--- config.mk ---
export PLATFORM = asap7
export DESIGN_NAME = rc4_keystream_xor
export DESIGN_NICKNAME = d
export VERILOG_FILES = /design/src/rtl/rc4_pkg.sv /design/src/rtl/rc4_ks_fifo.sv /design/src/rtl/rc4_keystream_xor.sv
export SDC_FILE = /design/constraint.sdc
export NUM_CORES = 1
export LEC_CHECK = 0
export BUFFER_PORTS_ARGS = -buffer_cell BUFx3_ASAP7_75t_R
export CAP_MARGIN = 20
export CORE_ASPECT_RATIO = 0.7
export CORE_MARGIN = 2
export CORE_UTILIZATION = 40
export CORNER = BC
export DETAILED_ROUTE_END_ITERATION = 10
export HOLD_SLACK_MARGIN = 2.0
export PLACE_DENSITY = 0.68
export SLEW_MARGIN = 20
export SYNTH_ARGS = -nofsm -noshare
export SYNTH_HDL_FRONTEND = slang
export SYNTH_SLANG_ARGS = --single-unit
--- constraint.sdc ---
# times in ps, capacitances in fF
create_clock -name clk -period 247 [get_ports clk]
set_input_delay 0 -clock clk [delete_from_list [all_inputs] [get_ports clk]]
set_output_delay 0 -clock clk [all_outputs]
set_load 2 [all_outputs]
--- src/rtl/rc4_pkg.sv ---
// Shared types and constants for the RC4 keystream XOR stage.
package rc4_pkg;

  localparam int BYTE_W = 8;

  typedef enum logic [1:0] {
    IDLE  = 2'd0,
    RUN   = 2'd1,
    DRAIN = 2'd2,
    DONE  = 2'd3
  } xor_state_t;

endpackage

--- src/rtl/rc4_ks_fifo.sv ---
// Small synchronous FIFO buffering keystream bytes; flush empties it in one cycle.
module rc4_ks_fifo
  import rc4_pkg::*;
#(
  parameter int DEPTH = 4,
  localparam int PTR_W = $clog2(DEPTH),
  localparam int CNT_W = $clog2(DEPTH + 1)
) (
  input  logic              clk,
  input  logic              rst_n,
  input  logic              flush,
  input  logic              push,
  input  logic              pop,
  input  logic [BYTE_W-1:0] din,
  output logic [BYTE_W-1:0] dout,
  output logic [CNT_W-1:0]  count
);

  logic [BYTE_W-1:0] mem_q [DEPTH];
  logic [PTR_W-1:0]  wr_ptr_q, wr_ptr_d;
  logic [PTR_W-1:0]  rd_ptr_q, rd_ptr_d;
  logic [CNT_W-1:0]  count_q, count_d;

  // Pointers wrap naturally because DEPTH is a power of two.
  always_comb begin
    wr_ptr_d = wr_ptr_q;
    rd_ptr_d = rd_ptr_q;
    count_d  = count_q;
    if (flush) begin
      wr_ptr_d = '0;
      rd_ptr_d = '0;
      count_d  = '0;
    end else begin
      if (push) wr_ptr_d = wr_ptr_q + 1'b1;
      if (pop)  rd_ptr_d = rd_ptr_q + 1'b1;
      case ({push, pop})
        2'b10:   count_d = count_q + 1'b1;
        2'b01:   count_d = count_q - 1'b1;
        default: count_d = count_q;
      endcase
    end
  end

  always_ff @(posedge clk or negedge rst_n) begin
    if (!rst_n) begin
      wr_ptr_q <= '0;
      rd_ptr_q <= '0;
      count_q  <= '0;
    end else begin
      wr_ptr_q <= wr_ptr_d;
      rd_ptr_q <= rd_ptr_d;
      count_q  <= count_d;
    end
  end

  always_ff @(posedge clk) begin
    if (push && !flush) mem_q[wr_ptr_q] <= din;
  end

  assign dout  = mem_q[rd_ptr_q];
  assign count = count_q;

endmodule

--- src/rtl/rc4_keystream_xor.sv ---
// Joins buffered RC4 keystream with plaintext, emitting registered ciphertext
// for exactly NUMS_OF_BYTES bytes per start.
module rc4_keystream_xor
  import rc4_pkg::*;
#(
  parameter int NUMS_OF_BYTES = 16,
  parameter int FIFO_DEPTH    = 4,
  localparam int CNT_W  = $clog2(NUMS_OF_BYTES + 1),
  localparam int FCNT_W = $clog2(FIFO_DEPTH + 1)
) (
  input  logic              clk,
  input  logic              rst_n,
  input  logic              start,
  input  logic              ks_valid,
  input  logic [BYTE_W-1:0] ks_data,
  output logic              ks_ready,
  input  logic              pt_valid,
  input  logic [BYTE_W-1:0] pt_data,
  output logic              pt_ready,
  output logic              ct_valid,
  output logic [BYTE_W-1:0] ct_data,
  input  logic              ct_ready,
  output logic [CNT_W-1:0]  byte_cnt,
  output logic              done
);

  localparam logic [CNT_W-1:0]  N_BYTES   = CNT_W'(NUMS_OF_BYTES);
  localparam logic [CNT_W-1:0]  N_LAST    = CNT_W'(NUMS_OF_BYTES - 1);
  localparam logic [FCNT_W-1:0] FIFO_FULL = FCNT_W'(FIFO_DEPTH);

  xor_state_t        state_q, state_d;
  logic [CNT_W-1:0]  ks_cnt_q, ks_cnt_d;
  logic [CNT_W-1:0]  byte_cnt_q, byte_cnt_d;
  logic              ct_valid_q, ct_valid_d;
  logic [BYTE_W-1:0] ct_data_q, ct_data_d;
  logic              done_q, done_d;

  logic              flush;
  logic              ks_push;
  logic              join_fire;
  logic [BYTE_W-1:0] fifo_head;
  logic [FCNT_W-1:0] fifo_count;

  assign flush = start && ((state_q == IDLE) || (state_q == DONE));

  // Readies depend only on registered state and ct_ready, so no valid->ready path exists.
  assign ks_ready = (state_q == RUN) && (fifo_count < FIFO_FULL) && (ks_cnt_q < N_BYTES);
  assign pt_ready = (state_q == RUN) && (fifo_count != '0) && (!ct_valid_q || ct_ready);

  assign ks_push   = ks_valid && ks_ready;
  assign join_fire = pt_valid && pt_ready;

  rc4_ks_fifo #(
    .DEPTH (FIFO_DEPTH)
  ) u_fifo (
    .clk   (clk),
    .rst_n (rst_n),
    .flush (flush),
    .push  (ks_push),
    .pop   (join_fire),
    .din   (ks_data),
    .dout  (fifo_head),
    .count (fifo_count)
  );

  always_comb begin
    state_d    = state_q;
    ks_cnt_d   = ks_cnt_q;
    byte_cnt_d = byte_cnt_q;
    ct_valid_d = ct_valid_q;
    ct_data_d  = ct_data_q;
    done_d     = done_q;

    case (state_q)
      IDLE, DONE: begin
        if (start) begin
          state_d    = RUN;
          ks_cnt_d   = '0;
          byte_cnt_d = '0;
          done_d     = 1'b0;
        end
      end
      RUN: begin
        if (ks_push) ks_cnt_d = ks_cnt_q + 1'b1;
        if (join_fire) begin
          byte_cnt_d = byte_cnt_q + 1'b1;
          if (byte_cnt_q == N_LAST) state_d = DRAIN;
        end
      end
      DRAIN: begin
        if (ct_valid_q && ct_ready) begin
          state_d = DONE;
          done_d  = 1'b1;
        end
      end
      default: state_d = IDLE;
    endcase

    // A new join reloads the output register even while the old byte is being taken.
    if (join_fire) begin
      ct_valid_d = 1'b1;
      ct_data_d  = pt_data ^ fifo_head;
    end else if (ct_ready) begin
      ct_valid_d = 1'b0;
    end
  end

  always_ff @(posedge clk or negedge rst_n) begin
    if (!rst_n) begin
      state_q    <= IDLE;
      ks_cnt_q   <= '0;
      byte_cnt_q <= '0;
      ct_valid_q <= 1'b0;
      ct_data_q  <= '0;
      done_q     <= 1'b0;
    end else begin
      state_q    <= state_d;
      ks_cnt_q   <= ks_cnt_d;
      byte_cnt_q <= byte_cnt_d;
      ct_valid_q <= ct_valid_d;
      ct_data_q  <= ct_data_d;
      done_q     <= done_d;
    end
  end

  assign ct_valid = ct_valid_q;
  assign ct_data  = ct_data_q;
  assign byte_cnt = byte_cnt_q;
  assign done     = done_q;

endmodule

### Yosys cells after proc, flatten, opt, wreduce, memory -nomap -nowiden

Memories as Yosys holds them, arrays and structs flattened.
Index checks and enable logic that the tools add are counted.

* add/sub/neg operators: 6
* order comparisons: 2
* equal/unequal tests: 11
* muxes and demuxes: 23
* bitwise logic cells: 1
* reduce and logical (&&, ||, !) cells: 26

Operators by type and width (count)
* 5-bit one-hot mux with 2 select lines: 2
* 2-bit 2-to-1 mux: 8
* 5-bit 2-to-1 mux: 3
* 5-bit by 1-bit adder with 5-bit output, second input constant: 2
* 2-bit nonzero test: 5
* 1-bit logical AND: 9
* 3-bit AND reduction: 3
* 8-bit bitwise XOR: 1
* 2-bit == test, second input constant: 3
* 1-bit 2-to-1 mux: 6
* 2-bit by 1-bit inequality test with 1-bit output, second input constant: 3
* 2-bit one-hot mux with 3 select lines: 1
* 3-bit one-hot mux with 2 select lines: 1
* 3-bit nonzero test: 2
* 5-bit by 4-bit == test with 1-bit output, second input constant: 1
* 5-bit < comparator, second input constant: 1
* 2-bit by 1-bit adder with 2-bit output, second input constant: 2
* 2-bit by 1-bit == test with 1-bit output, second input constant: 2
* 2-bit inequality test, second input constant: 2
* 4-bit AND reduction: 1
* 3-bit by 1-bit adder with 3-bit output, second input constant: 1
* 3-bit < comparator, second input constant: 1
* 3-bit 2-to-1 mux: 1
* 3-bit by 1-bit subtractor with 3-bit output, second input constant: 1
* 5 further kinds: 7

* register bits: 29
* RAM bits: 32
* bits of input ports: 22
* output and inout port bits: 17
* word-level logic and storage cells: 79
* memories kept: 1

Memory list
* u_fifo.mem_q: depth 4, width 8, rd ports 1, clocked after Yosys merged registers in 0, wr ports 1, RTL line rc4_ks_fifo.sv:19 `logic [BYTE_W-1:0] mem_q [DEPTH];`

### Longest topological paths before layout

Gate-level depths: netlist of the first run.

* word-level depth: 7
* gate-level depth with buffers: 9
* gate-level depth less buffers: 7

### By module

A second synthesis of the first run with hierarchy kept.

* cell total of the unflattened synthesis: 349
* area, all modules: 47.516 µm²

Modules (own cells, without submodules)
* rc4_ks_fifo: times used 1, cells each 210, area an instance 27.819 µm², seq. area each 11.985 µm²
* rc4_keystream_xor: times used 1, cells each 139, area an instance 19.698 µm², seq. area each 8.340 µm²

### Least setup slack after synthesis of the first run

No wires, ideal clock.

* kind: register to register
* from: register u_fifo.count_q[1], in the netlist u_fifo.count[1]
* to: register u_fifo.count_q[2], in the netlist u_fifo.count[2]
* library setup time: 5.5 ps
* arrival time: 242.7 ps
* required time: 241.5 ps
* setup slack: -1.1 ps
* cell stages (with the launch flop): 10
* path buffers: 2
* period minus slack after synthesis: 248.1 ps
* path through: DFFASRHQNx1 > AND3x1 > OR5x1 > BUFx3 > BUFx2 > OR2x2 > FAx1 > NOR2x1 > AO32x1 > AO21x1

* cells in the longest elaborated chain, start to end: 7
* elaborated cells between the ends (all ways): 15
* classes of those cells: add/sub: 2; order compare: 1; eq/ne: 2; mux: 2; reduce/logical: 8

Ends and longest elaborated chain
* start, declared: RTL line rc4_ks_fifo.sv:22 `logic [CNT_W-1:0] count_q, count_d;`
* start signal, assigned: RTL line rc4_ks_fifo.sv:52 `count_q <= count_d;`
* 3-bit < comparator or 3-bit nonzero test (tied branches): RTL line rc4_keystream_xor.sv:47, rc4_keystream_xor.sv:48
* 1-bit logical AND, on equally long branches (2 in series): RTL line rc4_keystream_xor.sv:47, rc4_keystream_xor.sv:48
* 1-bit logical AND, on equally long branches: RTL line rc4_keystream_xor.sv:50, rc4_keystream_xor.sv:51
* 2-bit by 1-bit == test with 1-bit output or 2-bit == test (tied branches): RTL line rc4_ks_fifo.sv:36 `case ({push, pop})`
* 3-bit one-hot mux with 2 select lines: RTL line rc4_ks_fifo.sv:36
* 3-bit 2-to-1 mux: RTL line rc4_ks_fifo.sv:29 `if (flush) begin`

Several ways; a longest one is shown, not always the timed one.
A chain may end at the register's enable or synchronous reset.

### Worst setup path in the final report of the first run

* from: register u_fifo.count_q[2], in the netlist u_fifo.count[2]
* to: register byte_cnt_q[2], in the netlist byte_cnt[2]

* cells in the longest elaborated chain, start to end: 6

Ends and longest elaborated chain
* 3-bit nonzero test: RTL line rc4_keystream_xor.sv:48 `assign pt_ready = (state_q == RUN) && (fifo_count != '0) && (!ct_valid_q || ct_ready);`
* 1-bit logical AND (2 in series): RTL line rc4_keystream_xor.sv:48
* 1-bit logical AND: RTL line rc4_keystream_xor.sv:51 `assign join_fire = pt_valid && pt_ready;`
* 2-bit by 1-bit inequality test with 1-bit output (no line)
* 3-bit AND reduction (no line)
* end signal, assigned: RTL line rc4_keystream_xor.sv:119 `byte_cnt_q <= byte_cnt_d;`
* end, declared: RTL line rc4_keystream_xor.sv:33 `logic [CNT_W-1:0] byte_cnt_q, byte_cnt_d;`

Every way passes these cells.

==> impl_metrics.csv, run 1 <==
group,metric,value,unit
sta,fmax,4.484,GHz
clocking,clock_sinks,61,
worst_setup_path,cp_num_buf_inv,1,
worst_setup_path,critPathMaxFanout,28,
die,core_area,108.2,um2
global_route,grtUsageTotal,0.04857,
die,chipHeight,12.81,um
sta,fin_setup_tns,0,ps
synthesis,yosys.area.top_type_share,0.2480,
place,dp_hpwl,554.5,um
worst_setup_path,critPathArrivalTime,256,ps
clocking,root_buffer,"BUFx4",
clocking,cts_hold_buf,62,
global_route,overflow,0,
worst_setup_path,reg2reg_depth,6,
worst_setup_path,crit_path_max_incr_delay,54,ps
worst_setup_path,crit_family,"simple AND/OR/NAND/NOR gates",
pwr,cellPowerDensity,42320,nW/um2
synthesis,yosysTopAreaCell,"DFFASRHQNx1",
sta,setup_viol,0,
place,dpl_cell_area,49.66,um2
clocking,ctsLongestPathBuffers,2,
pwr,power_leakage,0.03181,uW
routing,wl_per_cell,1.525,um
layout,diodes,0,
worst_setup_path,worstSetupPathType,"flip-flop to flip-flop",
die,ios,39,
sta,rsz0062_at_grt,"no",
sta,slew_headroom,0.6749,
worst_setup_path,endpoint_kind,"flip-flop",
synthesis,synth.distinct_cells,32,
die,die_w,16.58,um
layout,fin_nets,480,
sta,skew,2.622,ps
global_route,grt_pass1_wl,1.355,mm
worst_setup_path,reg2reg_from,"u_fifo.count[2]$_DFFE_PN0P_",
layout,syn_to_final_growth,27.73,%
worst_setup_path,start_kind,"flip-flop",
global_route,busiest_layer,"M2",
sta,tightest_slew,104.0,ps
worst_setup_path,worstPathRequired,280,ps
clocking,post_cts_resized,0,
pwr,peakVddDrop,0.009198,V
sta,period_needed,223.0,ps
routing,drtAntennaViolNets,0,
worst_setup_path,crit_path_top_delay_cell,"DFFASRHQNx1",
routing,drt_iter0_drc,123,
clocking,postCtsSetupBuffers,0,
synthesis,seq_area_frac_synth,0.4586,
clocking,clock_latency,46,ps
synthesis,synth-seq-cells,61,
layout,post-route-cell-area,56.61,um2
routing,routed_wirelength,802,um
worst_setup_path,regToRegSetupSlack,24,ps
synthesis,synthTopCellsByArea,"DFFASRHQNx1, DFFHQNx1, AO21x1, NOR2x1, NAND2x1",
layout,n_fill_cell,567,
worst_setup_path,r2r_end,"byte_cnt[2]$_DFFE_PN0P_",
hold_path,hold_depth,5,
die,fp-row-count,32,
place,routabilityCongestion,0.5341,
global_route,use_m3,0.08808,
hold_path,min_from,"ks_data[5]",
synthesis,postSynthCellCount,328,
global_route,m4_usage,0.02109,
synthesis,synth_area,44.32,um2
die,die_area,212.4,um2
die,start_util,0.4095,
clocking,cts_buffers,9,
hold_path,whs_endpoint,"u_fifo.mem_q[3][5]$_DFFE_PP_",
global_route,grt_max_degree,36,
clocking,htreeDepth,3,
hold_path,hold_path.class,"input port to flip-flop",
sta,final_hold_viol_count,0,
routing,num_vias,3124,
run_status,status,"finished clean",
run,cap_violations,0,
place,io_buffers,38,
sta,period_share,0.9029,
routing,drcViolationCount,0,
routing,dr.pass1.iters,3,
sta,finalMaxSlewViolations,0,
layout,layout_common_cells,"BUFx2, AO21x1, BUFx3",
clocking,cts_tree,"done",
global_route,grt_pass1_vias,2921,
synthesis,yosys_warnings,1,
global_route,use_m2,0.1102,
layout,layout_commonest_cell,"BUFx2",
clocking,path_clk_slew,17,ps
routing,viasPerCell,5.939,
worst_setup_path,crit_chain,"AND3x1 -> OR5x1 -> BUFx3 -> AND2x2 -> OR3x1 -> AOI21x1",
layout,drive_gt1_frac,0.3939,
synthesis,syn_avg_cell_area,0.1351,um2
==> report_power, final <==
| group | switching [uW] | total, uW | leakage [uW] | internal, uW |
|---|---|---|---|---|
| Sequential | 156 | 832 | 0.00820 | 676 |
| Combinational | 507 | 1170 | 0.0215 | 665 |
| Clock | 146 | 392 | 0.00213 | 246 |
| Total | 809 | 2400 | 0.0318 | 1590 |
==> per-stage QoR <==
| stage | std cells | worst slack (ps) | hold WS [ps] | utilization | power (uW) |
|---|---|---|---|---|---|
| after CTS | 526 | 20.41 | 2.475 | 0.5230 | 2407 |
| after global routing | 526 | 15.45 | 2.185 | 0.5230 | 2483 |
| after detailed placement | 448 | 23.74 | 9.315 | 0.4588 | 1960 |
| after global placement | 448 | 26.02 | 9.182 | 0.4588 | 1947 |
| final | 526 | 23.98 | 4.243 | 0.5230 | 2396 |
| after floorplan | 356 | 3.103 | -16.90 | - | 1803 |
==> state kept, by name (all words and copies together), names as in the netlist <==
name,count
ct_data,8
done,1
ct_valid,1
u_fifo.wr_ptr_q,2
u_fifo.rd_ptr_q,2
state_q,2
u_fifo.count,3
byte_cnt,5
u_fifo.mem_q,32
ks_cnt_q,5
==> how the worst max path moves through the flow <==
stage	start	endpoint	slack, ps	cells past startpoint
after floorplan	u_fifo.count[1]$_DFFE_PN0P_	u_fifo.count[2]$_DFFE_PN0P_	3	9
after global placement	u_fifo.count[1]$_DFFE_PN0P_	byte_cnt[2]$_DFFE_PN0P_	26	6
after detailed placement	u_fifo.count[1]$_DFFE_PN0P_	byte_cnt[2]$_DFFE_PN0P_	24	6
after CTS	u_fifo.count[2]$_DFFE_PN0P_	byte_cnt[2]$_DFFE_PN0P_	20	6
after global routing	u_fifo.count[2]$_DFFE_PN0P_	byte_cnt[2]$_DFFE_PN0P_	15	6
final	u_fifo.count[2]$_DFFE_PN0P_	byte_cnt[2]$_DFFE_PN0P_	24	6
==> kinds of logic (layout without fill, tap and decap cells) <==
family | count (synthesis) | in the layout | share of synthesized area
AOI/OAI and AO/OA | 89 | 89 | 0.1957
xor gates and xnor gates | 13 | 13 | 0.04704
adders and majority gates | 1 | 1 | 0.004605
buffers and inverters | 64 | 170 | 0.08783
DFF | 61 | 61 | 0.4586
other | 1 | 29 | 0.0009868
and+or+nand+nor | 99 | 99 | 0.2053
==> area by class of cell <==
class	instances	area, um2	share of cell area
sequential	61	20.32	0.3590
multi-input combinational	202	20.06	0.3544
timing repair buffer	109	8.631	0.1525
clock buffer	14	2.260	0.03992
inverter	45	2.027	0.03580
tap	64	1.866	0.03296
tie	29	1.268	0.02241
clock inverter	2	0.1750	0.003090
==> metal layers <==
metal / routed length, um / vias to the layer above / share of wire
M2: 357 / 1683 / 0.45
M5: 36 / 0 / 0.045
M6: 0 / 0 / 0
M1: - / 1287 / -
M3: 348 / 127 / 0.43
M4: 59 / 27 / 0.074
M7: 0 / - / 0
==> cells in the mapped netlist, drive strengths merged <==
master	count
AOI22	1
OA211	10
OR2	3
INV	45
BUF	19
OA21	19
AND2	5
OR3	10
FA	1
DFFHQN	32
AO21	50
AO32	2
AND5	1
TIEHI	1
XOR2	9
DFFASRHQN	29
AND3	12
NOR2	37
OR5	2
OAI21	4
NOR3	1
AOI21	3
XNOR2	4
NAND2	27
OR4	1
==> worst reg2reg max path, stage delays in order (launching register included) <==
cell,delay [ps]
DFFASRHQNx1,54
AND3x1,22
OR5x1,36
BUFx3,32
AND2x2,34
OR3x1,24
AOI21x1,9
Note: power is estimated with default switching activity, not from simulation.
==> run 2: changes to the inputs <==
--- a/config.mk
+++ b/config.mk
@@ -14,6 +14,7 @@
 export DETAILED_ROUTE_END_ITERATION = 10
 export HOLD_SLACK_MARGIN = 2.0
 export PLACE_DENSITY = 0.68
+export SETUP_SLACK_MARGIN = 50.0
 export SLEW_MARGIN = 20
 export SYNTH_ARGS = -nofsm -noshare
 export SYNTH_HDL_FRONTEND = slang
==> run 2 against run 1 <==
Clock power decreased by 31%. Highest routed layer unchanged. Count of clock-buffer cells in the layout decreased by 1. Combinational power increased by 10%. Cell count increased by 2.1%. Worst setup slack improved by 16 ps. First-iteration DRC count decreased by 32%. Critical endpoint is now u_fifo.count[2]$_DFFE_PN0P_. Critical path depth increased by 2. Critical path type unchanged. Power about the same. Sequential power about the same. Via count increased by 3.5%. Global-route usage increased by 0.18 points.
==> impl_metrics.csv, run 2 (synthesis results as in run 1) <==
group,metric,value,unit
clocking,cts_tree,"done",
sta,final.setup.worst_slack,40.32,ps
worst_setup_path,reg2reg_from,"state_q[1]$_DFFE_PN0P_",
hold_path,hold_path.class,"input port to flip-flop",
clocking,path_clk_slew,16,ps
worst_setup_path,worstPathRequired,289,ps
hold_path,min_from,"ks_valid",
place,routabilityCongestion,0.5214,
place,dp_hpwl,554.7,um
routing,wl_per_cell,1.652,um
clocking,clock_sinks,61,
worst_setup_path,critPathMaxFanout,6,
die,die_area,212.4,um2
sta,skew,3.541,ps
worst_setup_path,crit_family,"simple AND/OR/NAND/NOR gates",
routing,num_vias,3232,
clocking,htreeDepth,3,
die,fp-row-count,32,
die,start_util,0.4095,
worst_setup_path,crit_chain,"BUFx3 -> INVx4 -> OR5x1 -> OR2x2 -> FAx1 -> NOR2x1 -> AO32x1 -> AO21x1",
layout,regMostFlops,"u_fifo.mem_q",
worst_setup_path,endpoint_kind,"flip-flop",
worst_setup_path,crit_start,"state_q[1]$_DFFE_PN0P_",
global_route,overflow,0,
global_route,grt_pass1_vias,2980,
die,core_area,108.2,um2
sta,fin_setup_tns,0,ps
layout,drive_gt1_frac,0.4355,
sta,fmax,4.838,GHz
routing,wl_m2,390,um
global_route,grtUsageTotal,0.05033,
routing,routed_wirelength,887,um
routing,drtAntennaViolNets,0,
worst_setup_path,crit_path_top_delay_cell,"DFFASRHQNx1",
sta,rsz0062_at_grt,"yes",
routing,drt_iter0_drc,84,
layout,layout_common_cells,"BUFx2, BUFx3, AO21x1",
clocking,clock_latency,46,ps
layout,fin_nets,492,
sta,final_hold_viol_count,0,
worst_setup_path,cp_num_buf_inv,2,
sta,slew_headroom,0.6939,
worst_setup_path,start_kind,"flip-flop",
layout,syn_to_final_growth,31.84,%
global_route,grt_pass1_wl,1.391,mm
pwr,power_leakage,0.03422,uW
sta,tightest_slew,97.95,ps
routing,wl_m4,74,um
clocking,ctsLongestPathBuffers,2,
layout,diodes,0,
place,io_buffers,38,
routing,wl_m3,390,um
run_status,status,"finished clean",
worst_setup_path,crit_path_max_incr_delay,45,ps
run,cap_violations,0,
die,ios,39,
sta,period_needed,206.7,ps
pwr,peakVddDrop,0.008943,V
routing,viasPerCell,6.019,
die,die_w,16.58,um
routing,drcViolationCount,0,
clocking,cts_buffers,9,
die,chipHeight,12.81,um
routing,dr.pass1.iters,4,
worst_setup_path,worstSetupPathType,"flip-flop to flip-flop",
sta,finalMaxSlewViolations,0,
routing,highest_layer,"M5",
layout,layout_commonest_cell,"BUFx2",
layout,largest_reg_flops,32,
clocking,root_buffer,"BUFx4",
worst_setup_path,critPathArrivalTime,248,ps
sta,period_share,0.8368,
pwr,cellPowerDensity,40970,nW/um2
place,post-place-ws,35.28,ps
global_route,grt_max_degree,36,
sta,setup_viol,0,
layout,n_fill_cell,542,
==> run 2: cell types whose count changed in the layout (fill, tap and decap cells not counted), sizes merged <==
cell	before	now
BUF	123	134
==> run 2: per-stage QoR <==
stage	total power [uW]	utilization	cells	hold WS, ps	area, um2
final	2394	0.5399	537	3.256	58.44
after global routing	2482	0.5399	537	2.271	58.44
after CTS	2318	0.5228	529	2.710	56.59
after detailed placement	1964	0.4596	447	9.392	49.75
after global placement	1953	0.4596	447	9.347	49.75
after floorplan	1815	-	356	-16.90	45.80
==> run 2: worst paths after layout <==
path,to,cells past startpoint,slack (ps)
worst min register to register,byte_cnt[3]$_DFFE_PN0P_,1,41
worst min-delay path,ks_cnt_q[0]$_DFFE_PN0P_,4,3
max in group asynchronous,ct_data[7]$_DFFE_PN0P_,5,211
worst max register to register,u_fifo.count[2]$_DFFE_PN0P_,8,40
worst max-delay path,u_fifo.count[2]$_DFFE_PN0P_,8,40
min in group asynchronous,state_q[1]$_DFFE_PN0P_,5,11
==> run 2: cell type report <==
type,instances,area [um2],share of cell area
timing repair buffer,121,10.42,0.1784
tie,29,1.268,0.02171
inverter,45,2.027,0.03468
clock inverter,2,0.1458,0.002495
tap,64,1.866,0.03194
sequential,61,20.32,0.3478
multi-input combinational,202,20.97,0.3588
clock buffer,13,1.414,0.02420
==> run 2: routing by layer <==
layer | vias to the layer above | GRT usage
M1 | 1309 | -
M2 | 1730 | 0.1215
M3 | 161 | 0.08779
M4 | 32 | 0.02000
M5 | 0 | 0.01750
M6 | 0 | 0
M7 | - | 0
==> run 2: power breakdown <==
group / switching (uW) / leakage, uW / internal, uW
Sequential: 159 / 0.00820 / 676
Clock: 134 / 0.00119 / 138
Combinational: 547 / 0.0248 / 740
Total: 840 / 0.0342 / 1550
==> run 2: tightest hold or removal path, stage by stage <==
cell	delay (ps)
BUFx3	11
AND5x2	23
BUFx6f	14
AO21x1	14
==> run 2: repair_timing <==
item	CTS	global route
hold endpoints to repair	82	0
pin swaps	1	9
setup buffers	12	5
hold buffers	54	0
gates cloned	1	3
endpoints found under the setup margin	20	49
resized for setup	5	31
==> run 3: changes to the inputs <==
--- a/config.mk
+++ b/config.mk
@@ -5,6 +5,7 @@
 export SDC_FILE = /design/constraint.sdc
 export NUM_CORES = 1
 export LEC_CHECK = 0
+export ABC_AREA = 1
 export BUFFER_PORTS_ARGS = -buffer_cell BUFx3_ASAP7_75t_R
 export CAP_MARGIN = 20
 export CORE_ASPECT_RATIO = 0.7
@@ -13,7 +14,7 @@
 export CORNER = BC
 export DETAILED_ROUTE_END_ITERATION = 10
 export HOLD_SLACK_MARGIN = 2.0
-export PLACE_DENSITY = 0.68
+export PLACE_DENSITY = 0.66
 export SETUP_SLACK_MARGIN = 50.0
 export SLEW_MARGIN = 20
 export SYNTH_ARGS = -nofsm -noshare
==> constraint.sdc (replaced) <==
# times in ps, capacitances in fF
create_clock -name clk -period 212 [get_ports clk]
set_input_delay 0 -clock clk [delete_from_list [all_inputs] [get_ports clk]]
set_output_delay 0 -clock clk [all_outputs]
set_load 2 [all_outputs]
==> run 3 against run 2 <==
Utilization rose by 6.2 points. Combinational power rose by 40%. Non-clock buffer count rose by 25. Design area rose by 14%. Routed wire length rose by 14%. Hold slack improved by 0.78 ps.
==> impl_metrics.csv, run 3 <==
group,metric,value,unit
place,post-place-ws,1.772,ps
layout,layout_common_cells,"BUFx3, BUFx2, AO21x1",
synthesis,yosysTopAreaCell,"DFFASRHQNx1",
synthesis,synthTopCellsByArea,"DFFASRHQNx1, DFFHQNx1, NOR2x1, AO21x1, NAND2x1",
routing,drtAntennaViolNets,0,
die,fp-row-count,32,
global_route,busiest_layer,"M2",
global_route,grt_max_degree,30,
layout,post-route-cell-area,66.54,um2
clocking,clock_sinks,61,
layout,regMostFlops,"u_fifo.mem_q",
global_route,grtUsageTotal,0.05790,
sta,final.setup.worst_slack,2.763,ps
global_route,grt_pass1_wl,1.607,mm
pwr,p_sw_frac,0.3847,
layout,fin_nets,535,
pwr,cellPowerDensity,46720,nW/um2
place,dp_hpwl,626.8,um
pwr,switching_power,1196,uW
clocking,cts_tree,"done",
worst_setup_path,critPathMaxFanout,3,
synthesis,yosys.area.top_type_share,0.2361,
global_route,overflow,0,
layout,diodes,0,
pwr,peakVddDrop,0.009419,V
routing,wl_m3,487,um
layout,syn_to_final_growth,42.89,%
synthesis,syn_avg_cell_area,0.1394,um2
layout,layout.cells.non_filler,581,
sta,period_share,0.9870,
sta,period_needed,209.2,ps
die,start_util,0.4212,
clocking,cts_buffers,9,
routing,viasPerCell,6.052,
die,chipHeight,13.03,um
global_route,m4_usage,0.01987,
sta,slew_headroom,0.6706,
die,core_area,110.6,um2
routing,drcViolationCount,0,
worst_setup_path,worstPathRequired,244,ps
global_route,grt_pass1_vias,3295,
routing,wl_per_cell,1.747,um
layout,layout_commonest_cell,"BUFx3",
sta,rsz0062_at_grt,"yes",
sta,fmax,4.779,GHz
routing,num_vias,3516,
clocking,root_buffer,"BUFx4",
worst_setup_path,critPathArrivalTime,242,ps
synthesis,postSynthCellCount,334,
layout,largest_reg_flops,32,
sta,skew,2.921,ps
sta,finalMaxSlewViolations,0,
worst_setup_path,start_kind,"flip-flop",
die,die_area,220.1,um2
pwr,clkPwrFrac,0.117,
die,ios,39,
synthesis,synth.distinct_cells,31,
hold_path,hold_path.class,"input port to flip-flop",
clocking,clock_latency,46,ps
synthesis,synth_ff_type,"DFFHQNx1",
pwr,combPwrFrac,0.580,
layout,drive_gt1_frac,0.5184,
worst_setup_path,worstSetupPathType,"flip-flop to flip-flop",
worst_setup_path,endpoint_kind,"flip-flop",
routing,dr.pass1.iters,3,
place,io_buffers,38,
synthesis,seq_area_frac_synth,0.4364,
clocking,ctsLongestPathBuffers,2,
sta,tightest_slew,105.4,ps
synthesis,async_flop_share,0.4754,
routing,drt_iter0_drc,67,
place,dpl_cell_area,53.65,um2
global_route,use_m3,0.1130,
synthesis,synth_common_cells,"NOR2x1, AO21x1, NAND2x1",
pwr,p_int,1913,uW
pwr,p_total,3109,uW
synthesis,synth-seq-cells,61,
clocking,path_clk_slew,16,ps
pwr,power_leakage,0.04109,uW
clocking,htreeDepth,3,
die,die_w,16.90,um
sta,final_hold_viol_count,0,
sta,hold_ws,4.033,ps
pwr,seqPwrFrac,0.303,
routing,routed_wirelength,1.015,mm
place,dp_cells,469,
synthesis,yosysMostFrequentCell,"NOR2x1",
place,routabilityCongestion,0.5278,
synthesis,synth_area,46.57,um2
run_status,status,"finished clean",
routing,wl_m4,88,um
run,cap_violations,0,
sta,setup_viol,0,
global_route,use_m2,0.1321,
synthesis,yosys_warnings,1,
routing,wl_m2,404,um
## run 3: cells by family (layout without fill, tap and decap cells)
group,Yosys count,after routing,share of synthesized area
AND/OR/NAND/NOR,116,120,0.2442
AO/OA/AOI/OAI,98,98,0.2113
flip-flops,61,61,0.4364
buffers and inverters,47,198,0.06825
XOR/XNOR,10,10,0.03444
adder cells (fa/ha/maj),1,1,0.004383
other,1,29,0.0009393
## run 3: per-layer routing
layer,vias up,part of all wire
M7,-,0
M6,0,0
M5,0,0.033
M4,33,0.087
M3,166,0.48
M2,1917,0.40
M1,1400,-
## run 3: final timing paths
kind	start	to	slack, ps	cells past startpoint
worst max register to register	state_q[0]$_DFFE_PN0P_	u_fifo.count[2]$_DFFE_PN0P_	3	10
min in group asynchronous	rst_n	ct_data[4]$_DFFE_PN0P_	7	5
worst min-delay path	ks_data[6]	u_fifo.mem_q[0][6]$_DFFE_PP_	4	6
worst max-delay path	state_q[0]$_DFFE_PN0P_	u_fifo.count[2]$_DFFE_PN0P_	3	10
max in group asynchronous	rst_n	ct_data[0]$_DFFE_PN0P_	175	5
worst min register to register	u_fifo.mem_q[0][6]$_DFFE_PP_	u_fifo.mem_q[0][6]$_DFFE_PP_	35	1
## run 3: timing repair
action	CTS	global route
pin swaps	16	13
endpoints found under the hold margin	85	3
hold buffers	59	1
setup buffers	22	7
resized for setup	41	23
endpoints found under the setup margin	61	62
cloned	7	0
## run 3: stage by stage
stage,TNS (ps),utilization
CTS,0,0.5839
finish,0,0.6018
global placement,0,0.4852
global route,-6.257,0.6018
floorplan,-47.74,-
detailed placement,0,0.4852
## run 3: critical path, cell delays in order (launching register included)
cell         delay [ps]
DFFASRHQNx1          59
NOR2x2               18
NAND2x2              14
NOR3x2               13
NAND2x2              11
FAx1                 14
XOR2x2               30
INVx2                 6
NAND3x1              10
NAND3x1               9
NAND2x1               8
## run 3: area by class of cell
class                   count  area (um2)
clock inverters             2      0.1604
multi-input cells         229       26.33
inverters                  36       1.764
repair buffers            146       13.12
tie cells                  29       1.268
well taps                  64       1.866
clock buffers              14       1.706
fillers                   516       44.03
flip-flops and latches     61       20.32
## run 3: power by group through the flow
stage | registers (uW) | clock network [uW] | logic, uW
global placement | 934 | 0 | 1430
floorplan | 939 | 0 | 1200
detailed placement | 935 | 0 | 1450
CTS | 929 | 368 | 1700
global route | 954 | 380 | 1880
finish | 942 | 364 | 1800
